<file path="src/rtl/mdio_rd_ctrl.sv">
// MDIO register read controller: IDLE -> RD (RD_LAT cycles) -> CAP -> ACK.
// Optional auto-increment pointer enabled by defining MDIO_RD_AUTOINC_EN.
module mdio_rd_ctrl #(
    parameter int unsigned RD_LAT = 3
) (
    input  logic        clk,
    input  logic        rstn,
    input  logic        mdio_rd_start,
    input  logic        mdio_rd_next,
    input  logic [6:0]  mdio_rd_sel,
    input  logic [14:0] mdio_rd_addr,
    input  logic [8:0]  rf_mdio_pkt_data,
    output logic        mdio_read_en,
    output logic [6:0]  rf_mdio_data_sel,
    output logic [14:0] rf_mdio_memory_addr,
    output logic        mdio_rd_busy,
    output logic        mdio_rd_ack,
    output logic        mdio_rd_err,
    output logic [8:0]  mdio_rd_data
);

    localparam logic [1:0] S_IDLE = 2'd0;
    localparam logic [1:0] S_RD   = 2'd1;
    localparam logic [1:0] S_CAP  = 2'd2;
    localparam logic [1:0] S_ACK  = 2'd3;

    localparam logic [3:0] CNT_LOAD = 4'(RD_LAT - 1);

    logic [1:0]  state_q, state_d;
    logic [3:0]  cnt_q,   cnt_d;
    logic [6:0]  sel_q,   sel_d;
    logic [14:0] addr_q,  addr_d;
    logic        err_q,   err_d;
    logic [8:0]  data_q,  data_d;

    logic        req;
    logic [14:0] req_addr;

`ifdef MDIO_RD_AUTOINC_EN
    // The latched address doubles as the pointer; start wins over next.
    always_comb begin
        req      = mdio_rd_start | mdio_rd_next;
        req_addr = mdio_rd_start ? mdio_rd_addr : addr_q + 15'd1;
    end
`else
    logic unused_next;
    assign unused_next = mdio_rd_next;

    always_comb begin
        req      = mdio_rd_start;
        req_addr = mdio_rd_addr;
    end
`endif

    always_comb begin
        state_d = state_q;
        cnt_d   = cnt_q;
        sel_d   = sel_q;
        addr_d  = addr_q;
        err_d   = err_q;
        data_d  = data_q;
        case (state_q)
            S_IDLE: begin
                err_d = 1'b0;
                if (req) begin
                    if (mdio_rd_sel >= 7'd96) begin
                        err_d   = 1'b1;
                        data_d  = '0;
                        state_d = S_ACK;
                    end else begin
                        sel_d   = mdio_rd_sel;
                        addr_d  = req_addr;
                        cnt_d   = CNT_LOAD;
                        state_d = S_RD;
                    end
                end
            end
            S_RD: begin
                if (cnt_q == 4'd0) begin
                    state_d = S_CAP;
                end else begin
                    cnt_d = cnt_q - 4'd1;
                end
            end
            S_CAP: begin
                data_d  = rf_mdio_pkt_data;
                state_d = S_ACK;
            end
            S_ACK: begin
                err_d   = 1'b0;
                state_d = S_IDLE;
            end
            default: state_d = S_IDLE;
        endcase
    end

    always_ff @(posedge clk or negedge rstn) begin
        if (!rstn) begin
            state_q <= S_IDLE;
            cnt_q   <= '0;
            sel_q   <= '0;
            addr_q  <= '0;
            err_q   <= 1'b0;
            data_q  <= '0;
        end else begin
            state_q <= state_d;
            cnt_q   <= cnt_d;
            sel_q   <= sel_d;
            addr_q  <= addr_d;
            err_q   <= err_d;
            data_q  <= data_d;
        end
    end

    assign mdio_read_en        = (state_q == S_RD);
    assign mdio_rd_busy        = (state_q != S_IDLE);
    assign mdio_rd_ack         = (state_q == S_ACK);
    assign mdio_rd_err         = err_q;
    assign mdio_rd_data        = data_q;
    assign rf_mdio_data_sel    = sel_q;
    assign rf_mdio_memory_addr = addr_q;

endmodule
</file>
<file path="config.mk">
export PLATFORM = asap7
export DESIGN_NAME = mdio_rd_ctrl
export DESIGN_NICKNAME = d
export VERILOG_FILES = /design/src/rtl/mdio_rd_ctrl.sv
export SDC_FILE = /design/constraint.sdc
export NUM_CORES = 1
export LEC_CHECK = 0
export BUFFER_PORTS_ARGS = -buffer_cell BUFx2_ASAP7_75t_R
export CORE_MARGIN = 1.2
export CORE_UTILIZATION = 41
export CORNER = BC
export CTS_CLUSTER_DIAMETER = 15
export DETAILED_ROUTE_END_ITERATION = 10
export HOLD_SLACK_MARGIN = 5.0
export PLACE_DENSITY_LB_ADDON = 0.1
export REMOVE_ABC_BUFFERS = 1
export SLEW_MARGIN = 20
export SYNTH_ARGS = -nofsm -noshare
export SYNTH_HDL_FRONTEND = slang
export SYNTH_SLANG_ARGS = --single-unit
</file>
<file path="constraint.sdc">
# times in ps, capacitances in fF
create_clock -name clk -period 420 [get_ports clk]
set_input_delay 0 -clock clk [delete_from_list [all_inputs] [get_ports clk]]
set_output_delay 0 -clock clk [all_outputs]
set_load 2 [all_outputs]
</file>
<file path="asap7_excerpts/config.mk">
# Excerpt of asap7/config.mk
# A value set with ?= is a default, which the design's own settings replace.
export DONT_USE_CELLS          = *x1p*_ASAP7* *xp*_ASAP7*
export DONT_USE_CELLS          += SDF* ICG*
export MIN_ROUTING_LAYER       ?= M2
export MIN_CLK_ROUTING_LAYER   ?= M4
export MAX_ROUTING_LAYER       ?= M7
</file>
<file path="asap7_excerpts/tech.lef">
# Excerpt of asap7/lef/asap7_tech_1x_201209.lef
LAYER M1
  TYPE ROUTING ;
  DIRECTION VERTICAL ;
  PITCH 0.036 ;
  WIDTH 0.018 ;
END M1
LAYER M2
  TYPE ROUTING ;
  DIRECTION HORIZONTAL ;
  WIDTH 0.018 ;
  PITCH 0.045 0.036 ;
END M2
LAYER M3
  TYPE ROUTING ;
  DIRECTION VERTICAL ;
  PITCH 0.036 ;
  WIDTH 0.018 ;
END M3
LAYER M4
  TYPE ROUTING ;
  DIRECTION HORIZONTAL ;
  PITCH 0.048 ;
  WIDTH 0.024 ;
END M4
LAYER M5
  TYPE ROUTING ;
  DIRECTION VERTICAL ;
  PITCH 0.048 ;
  WIDTH 0.024 ;
END M5
LAYER M6
  TYPE ROUTING ;
  DIRECTION HORIZONTAL ;
  PITCH 0.064 ;
  WIDTH 0.032 ;
END M6
LAYER M7
  TYPE ROUTING ;
  DIRECTION VERTICAL ;
  PITCH 0.064 ;
  WIDTH 0.032 ;
  TYPE ROUTING ;
  DIRECTION VERTICAL ;
END M7
# Excerpt of asap7/lef/asap7sc7p5t_28_R_1x_220121a.lef
SITE asap7sc7p5t
  CLASS CORE ;
  SIZE 0.054 BY 0.270 ;
END asap7sc7p5t
</file>
<file path="asap7_excerpts/setRC.tcl">
# Excerpt of asap7/setRC.tcl
# Resistance in kohm and capacitance in fF, per um of wire. Final timing uses extracted values instead.
set_layer_rc -layer M2 -resistance 4.62311E-02 -capacitance 1.84542E-01
set_layer_rc -layer M3 -resistance 3.63251E-02 -capacitance 1.53955E-01
set_layer_rc -layer M4 -resistance 2.03083E-02 -capacitance 1.89434E-01
set_layer_rc -layer M5 -resistance 1.93005E-02 -capacitance 1.71593E-01
set_layer_rc -layer M6 -resistance 1.18619E-02 -capacitance 1.76146E-01
set_layer_rc -layer M7 -resistance 1.25311E-02 -capacitance 1.47030E-01
set_wire_rc -signal -resistance 3.23151E-02 -capacitance 1.73323E-01
set_wire_rc -clock -resistance 5.13971E-02 -capacitance 1.44549E-01
</file>
<file path="asap7_excerpts/cells.lib">
/* Excerpt of the cell library that the flow read, with its values unchanged. It holds, for a
   selection of cell families, the type with the most instances after synthesis of run 1. It also
   covers part of the worst setup path after layout of run 1. Delay tables are given for some arcs
   of that path, cut to the rows and columns near its slews and loads. Where several tables fit an
   arc's edges, the slowest sets its delay; tables that set no delay on this path are left out. The
   other tables are samples, cut to their first index points. Units and nominal conditions, the same
   in each file, are given once. Other cells, attributes and tables are omitted. */
/* asap7/lib/NLDM/asap7sc7p5t_AO_RVT_FF_nldm_211120.lib.gz */
library (asap7sc7p5t_AO_RVT_FF_nldm_211120) {
  delay_model : table_lookup;
  capacitive_load_unit (1,ff);
  leakage_power_unit : "1pW";
  time_unit : "1ps";
  voltage_unit : "1V";
  input_threshold_pct_fall : 50;
  input_threshold_pct_rise : 50;
  nom_temperature : 0;
  nom_voltage : 0.77;
  output_threshold_pct_fall : 50;
  output_threshold_pct_rise : 50;
  slew_lower_threshold_pct_fall : 10;
  slew_lower_threshold_pct_rise : 10;
  slew_upper_threshold_pct_fall : 90;
  slew_upper_threshold_pct_rise : 90;
  operating_conditions (PVT_0P77V_0C) {
    process : 1;
    temperature : 0;
    voltage : 0.77;
  }
  lu_table_template (delay_template_7x7_x1) {
    variable_1 : input_net_transition;
    variable_2 : total_output_net_capacitance;
  }
  cell (AO21x1_ASAP7_75t_R) {
    area : 0.08748;
    leakage_power () {
      value : 82.0151;
    }
    pin (Y) {
      direction : output;
      function : "(A1 * A2) + (B)";
      max_capacitance : 46.08;
      timing () {
        related_pin : "B";
        timing_sense : positive_unate;
        timing_type : combinational;
        when : "(!A1 * A2)";
        cell_rise (delay_template_7x7_x1) {
          index_1 ("40, 80, 160");
          index_2 ("11.52, 23.04, 46.08");
          values ( \
            "45.7958, 75.9679, 136.258", \
            "49.4493, 79.7124, 140.036", \
            "53.9251, 84.197, 144.622" \
          );
        }
      }
    }
    pin (A1) {
      direction : input;
      capacitance : 0.620008;
    }
    pin (A2) {
      direction : input;
      capacitance : 0.634173;
    }
    pin (B) {
      direction : input;
      capacitance : 0.634463;
    }
  }
  cell (AO221x1_ASAP7_75t_R) {
    area : 0.1458;
    pin (Y) {
      direction : output;
      function : "(A1 * A2) + (B1 * B2) + (C)";
      max_capacitance : 46.08;
      timing () {
        related_pin : "C";
        timing_sense : positive_unate;
        timing_type : combinational;
        when : "(A1 * !A2 * !B1 * !B2)";
        cell_rise (delay_template_7x7_x1) {
          index_1 ("5, 10");
          index_2 ("0.72, 1.44");
          values ( \
            "13.4807, 15.7211", \
            "15.1117, 17.3482" \
          );
        }
      }
    }
    pin (A1) {
      direction : input;
      capacitance : 0.524398;
    }
    pin (A2) {
      direction : input;
      capacitance : 0.490212;
    }
    pin (B1) {
      direction : input;
      capacitance : 0.570435;
    }
    pin (B2) {
      direction : input;
      capacitance : 0.537586;
    }
    pin (C) {
      direction : input;
      capacitance : 0.534412;
    }
  }
}
/* asap7/lib/NLDM/asap7sc7p5t_INVBUF_RVT_FF_nldm_220122.lib.gz */
library (asap7sc7p5t_INVBUF_RVT_FF_nldm_211120) {
  cell (BUFx2_ASAP7_75t_R) {
    area : 0.0729;
    leakage_power () {
      value : 86.9786;
    }
    pin (Y) {
      direction : output;
      function : "A";
      max_capacitance : 92.16;
    }
    pin (A) {
      direction : input;
      capacitance : 0.577042;
    }
  }
  cell (INVx1_ASAP7_75t_R) {
    area : 0.04374;
    leakage_power () {
      value : 32.6162;
    }
    pin (Y) {
      direction : output;
      function : "!A";
      max_capacitance : 46.08;
    }
    pin (A) {
      direction : input;
      capacitance : 0.683716;
    }
  }
}
/* asap7/lib/NLDM/asap7sc7p5t_SIMPLE_RVT_FF_nldm_211120.lib.gz */
library (asap7sc7p5t_SIMPLE_RVT_FF_nldm_250407) {
  lu_table_template (delay_template_7x7) {
    variable_1 : input_net_transition;
    variable_2 : total_output_net_capacitance;
  }
  cell (AND2x2_ASAP7_75t_R) {
    area : 0.08748;
    cell_leakage_power : 91.3895;
    leakage_power () {
      value : 91.3895;
    }
    pin (Y) {
      direction : output;
      function : "(A * B)";
      max_capacitance : 92.16;
    }
    pin (A) {
      direction : input;
      capacitance : 0.565527;
    }
    pin (B) {
      direction : input;
      capacitance : 0.577011;
    }
  }
  cell (AND3x1_ASAP7_75t_R) {
    area : 0.08748;
    pin (Y) {
      direction : output;
      function : "(A * B * C)";
      max_capacitance : 46.08;
      timing () {
        related_pin : "C";
        timing_sense : positive_unate;
        timing_type : combinational;
        cell_rise (delay_template_7x7) {
          index_1 ("80, 160, 320");
          index_2 ("0.72, 1.44");
          values ( \
            "23.4045, 26.1564", \
            "27.0181, 29.9648", \
            "31.4445, 34.7351" \
          );
        }
      }
    }
    pin (A) {
      direction : input;
      capacitance : 0.653322;
    }
    pin (B) {
      direction : input;
      capacitance : 0.612447;
    }
    pin (C) {
      direction : input;
      capacitance : 0.645417;
    }
  }
  cell (NAND3x2_ASAP7_75t_R) {
    area : 0.2916;
    pin (Y) {
      direction : output;
      function : "(!A) + (!B) + (!C)";
      max_capacitance : 92.16;
      timing () {
        related_pin : "A";
        timing_sense : negative_unate;
        timing_type : combinational;
        cell_rise (delay_template_7x7) {
          index_1 ("80, 160");
          index_2 ("5.76, 11.52");
          values ( \
            "32.5925, 44.3889", \
            "44.9796, 60.3432" \
          );
        }
      }
    }
    pin (A) {
      direction : input;
      capacitance : 2.8911;
    }
    pin (B) {
      direction : input;
      capacitance : 2.82094;
    }
    pin (C) {
      direction : input;
      capacitance : 2.6173;
    }
  }
}
/* asap7/lib/NLDM/asap7sc7p5t_SEQ_RVT_FF_nldm_220123.lib */
library (asap7sc7p5t_SEQ_RVT_FF_nldm_220123) {
  lu_table_template (delay_template_7x7) {
    variable_1 : input_net_transition;
    variable_2 : total_output_net_capacitance;
  }
  power_lut_template (passive_power_template_7x1) {
    variable_1 : input_transition_time;
  }
  cell (DFFASRHQNx1_ASAP7_75t_R) {
    area : 0.37908;
    leakage_power () {
      value : 190.671;
    }
    pin (QN) {
      direction : output;
      function : "IQN";
      max_capacitance : 46.08;
      timing () {
        related_pin : "CLK";
        timing_sense : non_unate;
        timing_type : rising_edge;
        cell_fall (delay_template_7x7) {
          index_1 ("10, 20, 40, 80");
          index_2 ("11.52, 23.04");
          values ( \
            "73.4601, 101.169", \
            "76.2625, 103.966", \
            "80.4174, 108.155", \
            "85.9414, 113.695" \
          );
        }
      }
    }
    pin (CLK) {
      direction : input;
      capacitance : 0.503152;
      internal_power () {
        when : "(!D * !RESETN * !SETN * !QN)";
        rise_power (passive_power_template_7x1) {
          index_1 ("5, 10");
          values ( \
            "0.3345, 0.32966" \
          );
        }
      }
    }
    pin (D) {
      direction : input;
      capacitance : 0.623429;
    }
    pin (RESETN) {
      direction : input;
      capacitance : 0.802909;
    }
    pin (SETN) {
      direction : input;
      capacitance : 1.16446;
    }
    ff (IQN,IQNN) {
      clear : "!SETN";
      clocked_on : "CLK";
      next_state : "!D";
      preset : "!RESETN";
    }
  }
}
</file>
**Cells and area after synthesis of run 1, for the excerpt's cell types**

Cells by type:

| cell | count | total area (um^2) |
|---|---|---|
| DFFASRHQNx1 | 38 | 14.405 |
| INVx1 | 35 | 1.531 |
| AO21x1 | 15 | 1.312 |
| AND2x2 | 13 | 1.137 |
| BUFx2 | 5 | 0.364 |
| AND3x1 | 4 | 0.350 |
| NAND3x2 | 1 | 0.292 |
| AO221x1 | 1 | 0.146 |
| types not in the excerpt (19) | 55 | 6.342 |
| total | 167 | 25.880 |

**Worst setup path after layout of run 1, arc by arc**

Extracted parasitics: loads include the wires, and delays are computed at the effective capacitance, not at the whole load.

- Kind: register to register
- Clock arrival at the launching flip-flop: 36.8 ps

Arc by arc:

| cell | arc | edges | input wire delay (ps) | slew at the input (ps) | fanout | load capacitance (fF) | cell delay (ps) |
|---|---|---|---|---|---|---|---|
| DFFASRHQNx1 | CLK -> QN | rise -> fall | 0.0 | 23.3 | 16 | 16.71 | 86.7 |
| NAND3x2 | A -> Y | fall -> rise | 5.4 | 100.2 | 6 | 5.95 | 35.9 |
| AO21x1 | B -> Y | rise -> rise | 0.3 | 41.2 | 22 | 19.24 | 63.6 |
| AND3x1 | C -> Y | rise -> rise | 3.0 | 124.3 | 1 | 0.59 | 24.9 |
| AO221x1 | C -> Y | rise -> rise | 0.0 | 9.9 | 1 | 0.66 | 14.9 |

- Arrival time: 271.8 ps
- Data required time: 445.3 ps
- Path slack: 173.6 ps

==> results of run 1 <==
==> layer usage <==
layer | vias to the layer above | GRT usage (%) | routed length [um]
M7 | - | 0 | 0
M6 | 0 | 0 | 0
M5 | 0 | 3.562 | 45
M4 | 44 | 2.551 | 45
M3 | 117 | 13.44 | 272
M2 | 1120 | 14.24 | 212
M1 | 851 | - | -
==> synthesized netlist by cell type (2+ instances only) <==
| library cell | count |
|---|---|
| INVx1 | 35 |
| INVx2 | 2 |
| AND2x4 | 7 |
| AOI21x1 | 5 |
| AND2x2 | 13 |
| DFFASRHQNx1 | 38 |
| AO21x2 | 8 |
| OAI21x1 | 4 |
| AO21x1 | 15 |
| NAND2x1 | 2 |
| AO32x1 | 9 |
| OA21x2 | 4 |
| BUFx2 | 5 |
| BUFx6f | 4 |
| AND3x1 | 4 |
==> kinds of logic after synthesis <==
| logic type | after synthesis | share of synthesized area (%) |
|---|---|---|
| buffers and inverters | 47 | 10.37 |
| and+or+nand+nor | 33 | 14.08 |
| AOI/OAI and AO/OA | 48 | 19.72 |
| other | 1 | 0.1690 |
| DFF | 38 | 55.66 |
==> power groups by stage <==
stage	sequential [mW]	clock, mW	combinational (mW)
after floorplan	0.266	0	0.218
after global placement	0.270	0	0.313
after detailed placement	0.271	0	0.316
after CTS	0.266	0.0933	0.355
after global routing	0.270	0.0965	0.374
final	0.266	0.0917	0.354
==> through the flow <==
stage	worst slack [ps]	util [%]	hold WS, ps
after floorplan	203.9	-	-16.90
after global placement	175.1	55.46	18.29
after detailed placement	181.0	55.80	18.55
after CTS	176.1	66.49	5.058
after global routing	163.7	66.61	5.223
final	173.6	66.61	-1.927
==> layout make-up <==
class / instances / area, sq um / share of cell area, %
sequential: 38 / 14.41 / 36.28
timing repair buffer: 146 / 10.77 / 27.14
multi-input combinational: 81 / 8.748 / 22.03
tie: 38 / 1.662 / 4.187
inverter: 37 / 1.648 / 4.150
tap: 56 / 1.633 / 4.113
clock buffer: 7 / 0.8311 / 2.093
==> placed cells by master, fill, tap and decap left out <==
master         n
BUFx12         2
NAND2x2        1
AOI211x1       1
AND3x1         4
NOR2x1         1
AND4x1         1
INVx2          2
AO221x1        1
TIEHIx1       38
NOR3x1         1
AOI21x1        5
INVx1         35
OA21x2         4
BUFx2        150
NAND2x1        2
AND2x4         7
DFFASRHQNx1   38
OR2x2          1
OAI22x1        1
OR3x1          1
AO21x1        15
AO21x2         8
NAND3x2        1
BUFx10         1
AO32x1         9
AND2x2        13
OAI21x1        4
==> registers in the layout, summed over array words and instances (netlist names) <==
name                 flops
cnt_q                    4
mdio_rd_data             9
mdio_rd_err              1
rf_mdio_data_sel         7
rf_mdio_memory_addr     15
state_q                  2
==> worst max-delay path, stage by stage, from the launching register on <==
cell	delay (ps)
DFFASRHQNx1	87
NAND3x2	36
AO21x1	64
AND3x1	25
AO221x1	15
==> path summary, 6_finish.rpt <==
check	start	to	slack [ps]
setup / recovery	state_q[0]	cnt_q[2]	174
hold / removal	rstn	mdio_rd_data[8]	-2
setup reg to reg	state_q[0]	cnt_q[2]	174
hold reg to reg	rf_mdio_memory_addr[5]	rf_mdio_memory_addr[5]	48
max in group asynchronous	rstn	rf_mdio_data_sel[3]	389
min in group clk	mdio_rd_addr[2]	rf_mdio_memory_addr[2]	7
==> summary by stage, run 1 <==
Detailed routing
The count of TritonRoute iterations in the first routing pass is 4. The routed layout has between 2k and 2.5k vias. The routed wire length per instance is 1.429 um.

The initial DRC count is 49. The mean number of vias per cell is 5.290. The number of routed nets with antenna violations is 0. For this block, the routed nets add up to 576 um of wire.

The total DRC errors in the routed layout is 0.

Layout
The final-layout fill cell count is 349. The count of placed standard cells in the final layout, fillers left out is slightly above 400. The repair_antennas step left the layout with diodes totalling 0. The area growth from synthesis to layout is 53.41%. The net total in the final layout is approximately 380. The fraction of layout instances using a drive strength above 1 is 54.76%. The finished cells cover 39.70 sq um.

CTS
No sink is reached through more buffers than the 2 on the longest clock path. After clock tree synthesis, the clock-pin slew on the worst setup and hold paths is 25 ps. Buffers inserted during clock tree synthesis total 5. The root buffer cell is BUFx2. The number of gates resized after cts is 0. The number of buffers added for setup after CTS is 0. In this run, post-CTS hold repair placed 76 buffers. The total number of clock tree sinks is 38. The H-tree generated during clock tree synthesis spans 2 levels.

The clock latency reported for the late side of the worst-skew pair is 38 ps. The CTS tree is built.

Timing
The transition time of the tightest slew-check pin is 133.6 ps. Setup repair after global routing left no endpoint under its margin. The worst pin sits at a relative slew slack of about three fifths. The total setup violations reported at the end of the flow is 0. The final critical-path share of the clock period is 58.68%. The time the worst path needs with I/O delays and setup is around 250 ps. The total negative slack is 0 ps. The number of failing hold endpoints at the final stage is 2.

Based on the critical path, the design can be clocked at up to 4058 MHz. On the final layout, the worst clock skew is 3.690 ps. The final-layout worst hold slack is -1.927 ps. The max-slew violation count is 0.

Floorplanning
The die area is 107.0 sq um. The number of rows created at floorplan is 28. The die is 10.34 um tall. The floorplan die width is slightly above 10 um. Once the floorplan was initialized, standard cells occupied 43.42% of the core. The standard cell core area is 59.60 sq um.

For this design the top-level I/O count stands at 70.

Global routing
Global routing used 6.882% of the available tracks. Summed over all layers, the global routing overflow is 0. The first global-routing pass estimated 974 um of wire. The number of global-route vias before repair is 2150. The largest net degree at the start of global routing is 39.

Status
The run finished, with violations left. The final reports fail on negative hold slack.

Logic synthesis
The fraction of post-synthesis cell area in the top cell type by area is 55.66%. The fraction of registers with async set or reset after synthesis is 100.0%. The cell taking the most area after synthesis is DFFASRHQNx1.

For this run, the register share of the synthesized area comes to 55.66%. The number of distinct library cells after synthesis is 27. The mean cell area of the mapped netlist is 0.1550 sq um. The yosys synthesis warning count is 1.

The netlist area before placement is 25.88 sq um. The leading register cell type out of synthesis is DFFASRHQNx1. The gate count after technology mapping is 167.

The synthesized design contains 38 register bits. Sorting the synthesized cells by area gives the leading types as DFFASRHQNx1 56%, INVx1 5.9%, AO21x1 5.1%.

Worst setup path
At the worst endpoint, the arrival time is 272 ps. Measured in cells, the most critical reg-to-reg path has a length of 4. The worst setup path is captured at a flip-flop. The critical-path maximum fanout is 22. The setup path with the least slack is of type reg2reg. The endpoint required time on the critical path is 445 ps. STA classifies the critical path startpoint as a flip-flop.

Place
Input and output buffers added on the ports amount to 68. The number of cells after detailed placement is roughly 320. After legalization and detailed placement, the total HPWL measured approximately 370 um. The placer congestion estimate is 0.5231. The placed instances occupy a cell area of 33.26 sq um.

Power and ir drop
The switching power is around 0.26 mW. The switching power as a share of total power is 36.51%. Summed over all cells, the static leakage comes to 18.18 nW.

The internal power of the cells totals 0.4516 mW. Sequential cells burn 37.4% of the power. The overall power of the completed layout is 0.7114 mW. Combinational logic is responsible for 49.7% of the overall power. In this run the power density over the cells is 17920 nW/um^2. The clock network is responsible for 12.9% of the overall power.

The worst-case vdd ir drop is about 4000 uV.

Worst hold path
The class of the most critical hold timing path is in2async.

Flow run
Across the run, the number of max-cap violations was 0.
(Power assumes the default switching activity.)
==> run 2: changes to the inputs <==
==> constraint.sdc (replaced) <==
# times in ps, capacitances in fF
create_clock -name clk -period 220 [get_ports clk]
set_input_delay 0 -clock clk [delete_from_list [all_inputs] [get_ports clk]]
set_output_delay 0 -clock clk [all_outputs]
set_load 2 [all_outputs]
==> run 2 against run 1 <==
Against the previous run:
- the run now ends clean
- worst setup slack lost 160 ps
- critical path depth is the same
- fmax rose by 21%
- sequential share of layout area fell by 0.49 points
- via count up 5.1%
- first-iteration DRC count shrank 43%
- register-to-register slack got worse by 160 ps
- critical endpoint is now mdio_rd_data[2]
- highest routed layer unchanged
==> summary by stage, run 2 (same netlist as run 1, synthesis figures left out) <==
Floorplanning
The vertical extent of the die was 10.34 um (unchanged). The die area was 107.0 sq um (unchanged). The standard cell core area is 59.60 sq um (unchanged).

The number of rows created at floorplan came to 28 (unchanged). The initial standard-cell utilization of the core was 43.42% (unchanged). The top-level port count is 70 (unchanged).

The floorplan die width is 10.34 um (unchanged).

Timing
The upper clock frequency limit was 4901 MHz (+21%). Setup repair after global routing left no endpoint under its margin. The worst relative slew slack is 60.86% (+2.6 points).

The final-layout worst hold slack came to 6.806 ps (+8.734 ps). The max-slew violation count is 0 (unchanged). The time the worst path needs with I/O delays and setup is 204.1 ps (-42.39 ps). The total negative slack came to 0 ps (unchanged).

The total setup violations reported at the end of the flow is 0 (unchanged). The transition time of the tightest slew-check pin came to 125.3 ps (-8.346 ps). The worst clock skew on the final layout is 3.229 ps (-0.4618 ps).

The final critical-path share of the clock period was 92.75% (+34 points). The number of failing hold endpoints at the final stage came to 0 (-2).

Worst hold path
The class of the most critical hold timing path is in2reg. The worst hold path was traced through 5 stages. The worst hold path startpoint is mdio_rd_addr[8].

Worst setup path
The arrival time at the worst endpoint is 231 ps (-41 ps). The endpoint required time on the critical path is 247 ps (-199 ps). The setup slack of the worst register-to-register path is 16 ps (-158 ps).

The worst setup path is launched from a flip-flop. The startpoint identified for the worst register-to-register timing path is state_q[1]. The number of cells on the worst reg-to-reg path was 4 (unchanged). The start point of the critical path is state_q[1]. The worst setup path is captured at a flip-flop.

The critical-path maximum fanout came to 12 (-45%). The critical path start-end classification is reg2reg.

Flow run
The total of max-cap violations is 0 (unchanged).

Detailed routing
The vias after detailed routing is 2240 (+5.1%). The mean number of vias per cell is 5.411 (+2.3%). The total DRC errors in the routed layout is 0 (unchanged). The initial DRC count is 28 (-43%). The routed wire length per instance was 1.432 um (+0.22%). The sum of routed wire length over all layers is 593 um (+3.0%). The number of routed nets with antenna violations is 0 (unchanged). The count of TritonRoute iterations in the first routing pass is 4 (unchanged).

CTS
The number of levels the H-tree was split into came to 2 (unchanged). The total number of clock tree sinks was 38 (unchanged). The number of gates resized after cts is 0 (unchanged). The CTS tree is built. The number of buffers created by CTS is 5 (unchanged). The maximum clock insertion buffer count came to 2 (unchanged). The root buffer cell is BUFx2. The clock latency reported for the late side of the worst-skew pair is 38 ps (about the same). The clock edge transition at the registers on the reported setup and hold paths is 26 ps (about the same).

Layout
The number of flip-flops in the largest register is 15 (unchanged). In the layout the commonest cells are 158 x BUFx2, 38 x DFFASRHQNx1, 38 x TIEHIx1. The number of inserted diodes is 0 (unchanged). The finished layout cell area is 40.24 sq um (+1.4%).

The net total in the final layout is 392 (+2.6%). The area growth from synthesis to layout is 55.49%. The most common cell after layout, fill and taps aside is BUFx2. The fraction of layout instances using a drive strength above 1 is 56.15% (+1.4 points). The post-route core utilization was 67.51% (+0.91 points).

Global routing
The all-layer global routing usage was 6.878% (about the same). The largest net degree at the start of global routing is 39 (unchanged). The overall overflow remaining after global route was 0 (unchanged). The number of global-route vias before repair is 2189 (+1.8%). The wire length of the first global-routing pass is 963 um (-1.1%).

Place
The placer congestion estimate is 0.5256 (+0.48%). The total of buffers placed on input and output ports is 68 (unchanged). The HPWL after detailed placement was 374.9 um (+2.1%).

The standard cell area after detailed placement was 33.61 sq um (+1.1%).

Status
The run finished with clean final reports.

Power and ir drop
The total power divided by cell area is 33110 nW/um^2 (+85%). The cell leakage power is 18.51 nW (+1.8%). The worst-case vdd ir drop is 6458 uV (+57%).
run 2: cell types whose count changed in the layout (fill, tap and decap cells not counted), sizes merged:
cell  delta
INV      +1
BUF     +10
run 2: worst max-delay path: stages (launching register included):
cell and delay (ps):
DFFASRHQNx1 70, INVx1 33, OAI21x1 43, AO32x1 29, BUFx2 14
run 2: stage by stage:
stage	std cells	total power, mW	setup WS [ps]
2_1_floorplan	194	0.9239	3.870
3_3_place_gp	323	1.131	33.08
3_5_place_dp	323	1.134	32.00
4_1_cts	408	1.333	19.81
5_1_grt	414	1.385	11.43
6_report	414	1.332	15.95
run 2: timing repair:
action,CTS,global route
hold buffers,77,6
endpoints found under the hold margin,71,6
setup buffers,0,0
run 2: layer usage:
metal	GRT usage [%]	wire, um
M2	13.72	211
M6	0	0
M3	14.41	300
M4	2.366	45
M7	0	0
M5	3.026	37
run 2: final timing paths:
kind	end
min reg2reg	rf_mdio_memory_addr[9]
max in group asynchronous	rf_mdio_memory_addr[7]
min	rf_mdio_memory_addr[8]
min in group asynchronous	mdio_rd_data[8]
max reg2reg	mdio_rd_data[2]
max	mdio_rd_data[2]
run 2: where the power goes:
part / internal, mW / leakage (nW) / switching, mW
combinational: 0.362 / 13.9 / 0.357
sequential: 0.421 / 4.30 / 0.0631
clock: 0.0447 / 0.353 / 0.0846
total: 0.827 / 18.5 / 0.505
run 2: final cells by class:
| class | count | area (sq um) |
|---|---|---|
| sequential | 38 | 14.41 |
| fill | 340 | 19.36 |
| timing repair buffer | 156 | 11.56 |
| tap | 56 | 1.633 |
| clock buffer | 7 | 0.5103 |
| tie | 38 | 1.662 |
| inverter | 37 | 1.648 |
| clock inverter | 1 | 0.07290 |
| multi-input combinational | 81 | 8.748 |
==> run 3: changes to the inputs <==
--- a/config.mk
+++ b/config.mk
@@ -6,6 +6,7 @@
 export NUM_CORES = 1
 export LEC_CHECK = 0
 export BUFFER_PORTS_ARGS = -buffer_cell BUFx2_ASAP7_75t_R
+export CORE_ASPECT_RATIO = 0.7
 export CORE_MARGIN = 1.2
 export CORE_UTILIZATION = 41
 export CORNER = BC
==> run 3 against run 2 <==
Against the previous run:
- sequential power about the same
- total power increased by 4.7%
- clock power is 40% higher
- critical path depth increased by 2
- sequential share of layout area decreased by 0.42 points
- combinational power up 2%
- critical endpoint is now rf_mdio_memory_addr[5]
==> summary by stage, run 3 (same netlist as run 1, synthesis figures left out) <==
Floorplanning
The number of rows created at floorplan is 24 (-14%). The floorplan die width came to 11.90 um (+15%). The die area came to 107.6 sq um (+0.58%). The top-level port count came to 70 (unchanged). The initial standard-cell utilization of the core was 42.26% (-1.2 points).

The vertical extent of the die is 9.047 um (-13%). The standard cell core area is 61.24 sq um (+2.7%).

CTS
The clock edge transition at the registers on the reported setup and hold paths is 25 ps (about the same). The number of gates resized after cts came to 0 (unchanged). The tree is rooted in a BUFx2. The number of levels the H-tree was split into is 2 (unchanged). The number of buffers added for setup after CTS is 0 (unchanged). The clock latency reported for the late side of the worst-skew pair is 38 ps (about the same). The total number of clock tree sinks is 38 (unchanged). TritonCTS built the clock tree. The number of buffers created by CTS was 5 (unchanged). The maximum clock insertion buffer count is 2 (unchanged).

Power and ir drop
The total power divided by cell area is 34270 nW/um^2 (+3.5%). The cell leakage power was 19.28 nW (+4.2%). The overall power of the completed layout is 1.395 mW (+4.7%).

The worst-case vdd ir drop came to 7278 uV (+13%).

Worst setup path
The critical path launch point type is a flip-flop. The critical path start-end classification is reg2reg. The setup slack of the worst register-to-register path is 22 ps (+6 ps).

The arrival time at the worst endpoint is 224 ps (-6 ps). The endpoint required time on the critical path is 247 ps (about the same). The endpoint kind of the worst setup timing path is a flip-flop. The critical-path maximum fanout is 11 (-1).

Timing
The final critical-path share of the clock period is 89.84% (-2.9 points). The worst clock skew on the final layout was 3.221 ps (-0.007680 ps). The slack of the critical path is 22.35 ps (+6.398 ps). The total negative slack is 0 ps (unchanged). The max-slew violation count is 0 (unchanged). The number of failing hold endpoints at the final stage came to 0 (unchanged).

Setup repair after global routing left no endpoint under its margin. The time the worst path needs with I/O delays and setup is 197.7 ps (-6.398 ps). The upper clock frequency limit is 5059 MHz (+3.2%). The worst relative slew slack is 60.85% (about the same).

The total setup violations reported at the end of the flow is 0 (unchanged). The transition time of the tightest slew-check pin was 125.3 ps (+0.01039 ps).

Place
The total of buffers placed on input and output ports is 68 (unchanged). The pre-CTS worst setup slack is 33.30 ps (+1.302 ps). The standard cell area after detailed placement is 33.55 sq um (-0.17%).

The HPWL after detailed placement was 375 um (about the same). The placer congestion estimate is 0.5185 (-1.4%).

Layout
Leaving out fill and tap cells, the most frequent cell in the layout is BUFx2. Leaving out fill and tap cells, the most frequent cells in the layout are 159 x BUFx2, 38 x DFFASRHQNx1, 38 x TIEHIx1. The number of inserted diodes was 0 (unchanged). The finished layout cell area is 40.72 sq um (+1.2%). The fraction of layout instances using a drive strength above 1 is 56.75% (+0.60 points). The net total in the final layout is 397 (+1.3%). The area growth from synthesis to layout is 57.35%. The number of flip-flops in the largest register is 15 (unchanged). The post-route core utilization is 66.50% (-1.0 points).

Worst hold path
The class of the most critical hold timing path is in2reg.

Detailed routing
The total DRC errors in the routed layout is 0 (unchanged). The vias after detailed routing was 2216 (-1.1%). The routed wire length per instance is 1.409 um (-1.6%). The count of TritonRoute iterations in the first routing pass is 4 (unchanged). The mean number of vias per cell came to 5.392 (-0.35%). The number of routed nets with antenna violations is 0 (unchanged). The sum of routed wire length over all layers is 579 um (-2.4%). The initial DRC count is 33 (+18%).

Status
The run finished with clean final reports.

Global routing
The overall overflow remaining after global route came to 0 (unchanged). The all-layer global routing usage came to 7.018% (+0.14 points). The largest net degree at the start of global routing is 39 (unchanged).

The number of global-route vias before repair came to 2207 (+0.82%). The wire length of the first global-routing pass is 961 um (-0.21%).

Flow run
The total of max-cap violations came to 0 (unchanged).
run 3: final timing paths:
path / start / to / cells past startpoint
hold / removal: mdio_rd_addr[7] / rf_mdio_memory_addr[7] / 5
hold reg to reg: rf_mdio_memory_addr[11] / rf_mdio_memory_addr[11] / 2
setup / recovery: state_q[1] / rf_mdio_memory_addr[5] / 6
setup reg to reg: state_q[1] / rf_mdio_memory_addr[5] / 6
min in group asynchronous: rstn / rf_mdio_memory_addr[7] / 4
max in group asynchronous: rstn / mdio_rd_data[5] / 4
run 3: layer usage:
layer	track usage, %	wire length, um	part of all wire [%]	vias to the layer above
M1	-	-	-	882
M2	14.54	221	38	1155
M3	13.91	271	47	131
M4	2.888	50	8.6	48
M5	3.022	36	6.2	0
M6	0	0	0	0
M7	0	0	0	-
run 3: timing repair:
action                                  in CTS  in global routing
hold endpoints to repair                    70                  2
endpoints found under the setup margin       0                  0
hold buffers                                84                  2
run 3: metrics by stage:
step | cells | hold slack [ps]
6_report | 411 | 6.989
3_5_place_dp | 317 | 18.48
5_1_grt | 411 | 5.233
4_1_cts | 409 | 5.085
3_3_place_gp | 317 | 18.25
2_1_floorplan | 194 | -16.90
run 3: critical path, stage by stage, from the launching register on:
cell         delay, ps
DFFASRHQNx1         65
NAND3x2             18
AOI21x1             36
BUFx3               26
AND2x2              16
BUFx2               12
AO21x1              10
run 3: layout make-up:
type                       count  area (sq um)
multi-input combinational     81         8.748
timing repair buffer         161         11.96
clock buffer                   7        0.8311
tie                           38         1.662
sequential                    38         14.41
tap                           48         1.400
clock inverter                 1       0.07290
fill                         346         20.51
inverter                      37         1.648
run 3: power breakdown:
part / leakage [nW] / total [mW] / internal [mW] / switching (mW)
clock: 0.723 / 0.181 / 0.0945 / 0.0867
combinational: 14.3 / 0.732 / 0.371 / 0.361
sequential: 4.30 / 0.482 / 0.421 / 0.0613
